==> config.mk <==
export PLATFORM = ihp-sg13g2
export DESIGN_NAME = module_hazard_sequencer
export DESIGN_NICKNAME = d
export VERILOG_FILES = /design/src/rtl/module_hazard_sequencer.sv
export SDC_FILE = /design/constraint.sdc
export NUM_CORES = 1
export LEC_CHECK = 0
export BUFFER_PORTS_ARGS = -buffer_cell sg13g2_buf_2
export CORE_AREA = 22 22 85 88
export DETAILED_ROUTE_END_ITERATION = 10
export DIE_AREA = 0 0 107 110
export PLACE_DENSITY = 0.42
export SLEW_MARGIN = 30
export SYNTH_ARGS = -nofsm -noshare
export SYNTH_HDL_FRONTEND = slang
export SYNTH_SLANG_ARGS = --single-unit
==> constraint.sdc <==
create_clock -name clk_i -period 1.8 [get_ports clk_i]
set_input_delay 0.36 -clock clk_i [delete_from_list [all_inputs] [get_ports clk_i]]
set_output_delay 0.36 -clock clk_i [all_outputs]
set_load 0.01 [all_outputs]
==> src/rtl/module_hazard_sequencer.sv <==
// ============================================================================
// module_hazard_sequencer : pipeline enable/flush sequencer (optional HAZARD_PERF_CNT_EN)
// Revision: 1.0
// ============================================================================
`default_nettype none

module module_hazard_sequencer #(
  parameter int MEM_TIMEOUT = 15,
  parameter int CNT_W       = 4
) (
  input  logic       clk_i,
  input  logic       rst_i,
  input  logic [4:0] id_rs1_i,
  input  logic [4:0] id_rs2_i,
  input  logic       id_use_rs1_i,
  input  logic       id_use_rs2_i,
  input  logic [4:0] ex_rd_i,
  input  logic       ex_memread_i,
  input  logic       ex_branch_taken_i,
  input  logic       dmem_req_i,
  input  logic       dmem_ack_i,
  output logic       en_pc_o,
  output logic       en_ifid_o,
  output logic       en_idex_o,
  output logic       en_exmem_o,
  output logic       en_memwb_o,
  output logic       flush_ifid_o,
  output logic       flush_idex_o,
  output logic       mem_fault_o
`ifdef HAZARD_PERF_CNT_EN
  ,
  output logic [31:0] stall_cycles_o,
  output logic [31:0] flush_events_o
`endif
);

  localparam logic [1:0] ST_RUN      = 2'd0;
  localparam logic [1:0] ST_MEM_WAIT = 2'd1;
  localparam logic [1:0] ST_FAULT    = 2'd2;

  localparam logic [CNT_W-1:0] TIMEOUT = CNT_W'(MEM_TIMEOUT);

  logic [1:0]       state;
  logic [1:0]       state_nxt;
  logic [CNT_W-1:0] wait_cnt;
  logic [CNT_W-1:0] wait_cnt_nxt;

  logic       mem_stall;
  logic       mem_done;
  logic       load_use;
  logic [4:0] run_en;
  logic       run_flush_ifid;
  logic       run_flush_idex;
  logic [4:0] en;
  logic       flush_ifid;
  logic       flush_idex;

  assign mem_stall = dmem_req_i & ~dmem_ack_i;
  assign mem_done  = dmem_req_i & dmem_ack_i;

  // x0 is hardwired zero, so a load targeting it never creates a dependency.
  assign load_use = ex_memread_i & (ex_rd_i != 5'd0) &
                    ((id_use_rs1_i & (id_rs1_i == ex_rd_i)) |
                     (id_use_rs2_i & (id_rs2_i == ex_rd_i)));

  // Unfrozen pipe behaviour; a taken branch squashes the dependent instruction anyway.
  always_comb begin
    run_en         = 5'b11111;
    run_flush_ifid = 1'b0;
    run_flush_idex = 1'b0;
    if (ex_branch_taken_i) begin
      run_flush_ifid = 1'b1;
      run_flush_idex = 1'b1;
    end else if (load_use) begin
      run_en         = 5'b00111;
      run_flush_idex = 1'b1;
    end
  end

  always_comb begin
    en           = 5'b00000;
    flush_ifid   = 1'b0;
    flush_idex   = 1'b0;
    state_nxt    = state;
    wait_cnt_nxt = wait_cnt;
    case (state)
      ST_RUN: begin
        if (mem_stall) begin
          state_nxt    = ST_MEM_WAIT;
          wait_cnt_nxt = CNT_W'(1);
        end else begin
          en         = run_en;
          flush_ifid = run_flush_ifid;
          flush_idex = run_flush_idex;
        end
      end
      ST_MEM_WAIT: begin
        if (mem_done) begin
          en           = run_en;
          flush_ifid   = run_flush_ifid;
          flush_idex   = run_flush_idex;
          state_nxt    = ST_RUN;
          wait_cnt_nxt = '0;
        end else if (wait_cnt == TIMEOUT) begin
          state_nxt = ST_FAULT;
        end else begin
          wait_cnt_nxt = wait_cnt + CNT_W'(1);
        end
      end
      ST_FAULT: begin
        state_nxt = ST_FAULT;
      end
      default: begin
        state_nxt    = ST_RUN;
        wait_cnt_nxt = '0;
      end
    endcase
  end

  always_ff @(posedge clk_i or negedge rst_i) begin
    if (!rst_i) begin
      state    <= ST_RUN;
      wait_cnt <= '0;
    end else begin
      state    <= state_nxt;
      wait_cnt <= wait_cnt_nxt;
    end
  end

  // Outputs are forced low asynchronously while reset is held.
  assign en_pc_o      = rst_i & en[4];
  assign en_ifid_o    = rst_i & en[3];
  assign en_idex_o    = rst_i & en[2];
  assign en_exmem_o   = rst_i & en[1];
  assign en_memwb_o   = rst_i & en[0];
  assign flush_ifid_o = rst_i & flush_ifid;
  assign flush_idex_o = rst_i & flush_idex;
  assign mem_fault_o  = rst_i & (state == ST_FAULT);

`ifdef HAZARD_PERF_CNT_EN
  always_ff @(posedge clk_i or negedge rst_i) begin
    if (!rst_i) begin
      stall_cycles_o <= '0;
      flush_events_o <= '0;
    end else begin
      if (!en_pc_o && (stall_cycles_o != 32'hFFFF_FFFF)) begin
        stall_cycles_o <= stall_cycles_o + 32'd1;
      end
      if (flush_ifid_o && (flush_events_o != 32'hFFFF_FFFF)) begin
        flush_events_o <= flush_events_o + 32'd1;
      end
    end
  end
`endif

endmodule

`default_nettype wire
==> flow_metrics.env <==
export IMPL_status="finished, final reports clean"
export IMPL_synth_fp_nets=85
export IMPL_cts_hold_repair_buffers=0
export IMPL_power_frac_comb_pct=22.3
export IMPL_route_detailed_drc=0
export IMPL_cts_reportedPaths_clkPinSlew_ps=40
export IMPL_detail_route_wirelength_metal2_um=1030
export IMPL_max_slew_margin_rel_pct=86.3
export IMPL_worst_path_most_repeated_cell="buf_2"
export IMPL_route_detailed_vias_per_inst=5.27
export IMPL_initial_utilization_pct=21.7
export IMPL_grt_overflow_total=0
export IMPL_cts_root_buffer="buf_2"
export IMPL_max_freq_mhz=672
export IMPL_reg2reg_to="wait_cnt[1]"
export IMPL_timing_reg2reg_worst_path_depth=3
export IMPL_first_global_vias=515
export IMPL_cap_violations=0
export IMPL_htree_num_levels=1
export IMPL_power_switching_fraction_pct=21.5
export IMPL_syn_area_per_cell_um2=14.2
export IMPL_slew_viol_final=0
export IMPL_synth_cells_most_frequent="8 x a21oi_1, 8 x xor2_1, 6 x and2_1, 6 x dfrbpq_1, 6 x inv_1"
export IMPL_path_delay_family="simple AND/OR/NAND/NOR gates"
export IMPL_fin_setup_tns_ps=0
export IMPL_final_wirelength_um=2210
export IMPL_hold_path_cell_count=2
export IMPL_detail_route_antenna_nets=0
export IMPL_worstSetupEndpointType="primary output"
export IMPL_netSwitchingPower_uw=75.0
export IMPL_syn_inst=62
export IMPL_area_overhead_of_the_layout_relative_to_synthesis_pct=31.6
export IMPL_worstSetupStartpointType="input pin"
export IMPL_yosysTopAreaCell="dfrbpq_1"
export IMPL_detailedRoute_firstPassIterationCount=2
export IMPL_largest_net_degree_at_the_start_of_global_routing=9
export IMPL_groute_usage_overall_pct=2.69
export IMPL_rows=17
export IMPL_wl_metal4_um=0
export IMPL_holdCritPathClass="flop to flop"
export IMPL_synth_seq_area_share_pct=33.5
export IMPL_clock_tree_from_tritoncts="built"
export IMPL_fanout_violations=0
export IMPL_top_ports=31
export IMPL_critical_path_cell_chain="buf_2 -> xor2_1 -> nor4_2 -> a22oi_1 -> o21ai_1 -> and2_1 -> buf_2"
export IMPL_port_buffers=30
export IMPL_final_layout_size_suffix_gt1_share_pct=39.1
export IMPL_drt_iter0_drc=33
export IMPL_cpPeakStageDelay_ps=160
export IMPL_antenna_diode_count=0
export IMPL_placed_cells_incl_taps=89
export IMPL_worst_r2r_setup_slack_ps=960
export IMPL_timing_setup_critical_path_class="input pin to primary output"
export IMPL_layout_cells_non_filler=92
export IMPL_num_clock_sinks=6
export IMPL_design_area_um2=1160
export IMPL_critical_path_reg2reg_startpoint="state[1]"
export IMPL_detailroute_wirelength_metal3_um=1180
export IMPL_area_post_placement_um2=1130
export IMPL_num_nets_final=117
export IMPL_global_route_wire_length_before_repair_um=3340
export IMPL_synthTopCellsByArea="dfrbpq_1 33%, xor2_1 13%, a21oi_1 8.3%"
export IMPL_power_frac_clock_pct=17.8
export IMPL_num_tap_cells=0
export IMPL_vdd_ir_drop_max_mv=1.31
export IMPL_power_share_sequential_pct=59.9
export IMPL_critPathRequiredTime_ps=1440
export IMPL_die_w_um=107
export IMPL_half_perimeter_wire_length_of_the_detailed_placement_result_um=1910
export IMPL_slowest_stage="nor4_2"
export IMPL_powerDensity_nw_per_um2=301
export IMPL_die_area_um2=11800
export IMPL_finClkSkew_ps=0.719
export IMPL_crit_buf_inv=2
export IMPL_holdCritStartpoint="wait_cnt[1]"
export IMPL_clk_latency_ps=140
export IMPL_yosys_area_top_type_share_pct=33.5
export IMPL_worstHoldEndpoint="wait_cnt[1]"
export IMPL_number_of_vias_in_the_routed_layout=485
export IMPL_layout_filler_cells=289
export IMPL_number_of_antenna_violations_at_the_first_check_in_global_routing=0
export IMPL_leakagePower_uw=0.183
export IMPL_final_period_minus_worst_setup_slack_ps=1490
export IMPL_postSynth_topFlopCell="dfrbpq_1"
export IMPL_routedWlPerCell_um=24.0
export IMPL_cts_buffer_depth=2
export IMPL_internal_power_uw=273
export IMPL_postCtsSetupBuffers=0
export IMPL_final_setup_viol_count=0
export IMPL_final_hold_violation_count=0
export IMPL_timing_worst_slew_pin_value_ps=343
export IMPL_core_area_um2=4040
export IMPL_yosys_warnings=1
export IMPL_synth_seq_cells=6
export IMPL_cts_repair_resize_count=0
export IMPL_cp_arrival_ps=1130
export IMPL_grt_setup_unrepaired="no"
export IMPL_chipHeight_um=110
export IMPL_fin_util_pct=28.6
export IMPL_cts_buffers=3
export IMPL_post_synth_num_cell_types=20
export IMPL_worstPathMaxFanout=3
export IMPL_synth_area_um2=878
export IMPL_place_congestion=0.570
export IMPL_finalCritPeriodShare_pct=82.6
==> cells by family after synthesis <==
group	Yosys count	synth area share, %
XOR/XNOR	10	16.5
buffers and inverters	9	6.20
AND/OR/NAND/NOR	19	23.6
flip-flops	6	33.5
AO/OA/AOI/OAI	18	20.2
==> sequential cells by signal (all words and copies together) (netlist names) <==
| signal | count |
|---|---|
| wait_cnt | 4 |
| state | 2 |
==> power by group through the flow <==
stage / logic (uW) / registers (uW) / clock network (uW)
global placement: 77.3 / 211 / 0
global route: 86.7 / 210 / 68.3
finish: 77.5 / 209 / 62.0
floorplan: 43.4 / 209 / 0
CTS: 78.1 / 209 / 64.1
detailed placement: 77.7 / 211 / 0
==> worst min-delay path, cell delays in order, from the launching register on <==
cell and delay [ps]:
dfrbpq_1 180, a21oi_1 50, a21oi_1 30
==> how the worst max path moves through the flow <==
stage,startpoint,endpoint,cells after the start
global placement,ex_rd_i[1],flush_idex_o,7
global route,ex_rd_i[1],flush_idex_o,7
detailed placement,ex_rd_i[1],flush_idex_o,7
finish,ex_rd_i[1],flush_idex_o,7
floorplan,dmem_ack_i,en_pc_o,5
CTS,ex_rd_i[1],flush_idex_o,7
==> through the flow <==
stage	total power [uW]	worst slack (ps)	hold WS, ps
after floorplan	252	437	260
after global routing	365	250	318
after CTS	351	319	289
final	348	313	290
after global placement	289	322	274
after detailed placement	289	321	280
==> final cells by class <==
| cell class | count | area [um2] | share of cell area [%] |
|---|---|---|---|
| clock buffer | 3 | 27.2 | 2.35 |
| inverter | 6 | 32.7 | 2.83 |
| multi-input combinational | 47 | 530 | 45.8 |
| sequential | 6 | 294 | 25.4 |
| timing repair buffer | 30 | 272 | 23.5 |
==> metal layers <==
metal,share of wire (%),vias up,global-route usage [%]
Metal5,0,-,0
Metal4,0,0,0
Metal3,53,0,5.16
Metal2,46,211,5.60
Metal1,-,274,-
==> placed cells by master (no fill, tap or decap), types with 2 or more instances in the layout <==
| cell | instances |
|---|---|
| and2_1 | 6 |
| xnor2_1 | 2 |
| dfrbpq_1 | 6 |
| nor4_2 | 2 |
| a22oi_1 | 2 |
| nor2b_1 | 2 |
| a21oi_1 | 8 |
| nand2_1 | 2 |
| xor2_1 | 8 |
| a21o_1 | 3 |
| inv_1 | 6 |
| o21ai_1 | 5 |
| buf_2 | 33 |
No activity file was read; power rests on OpenSTA's default activity.
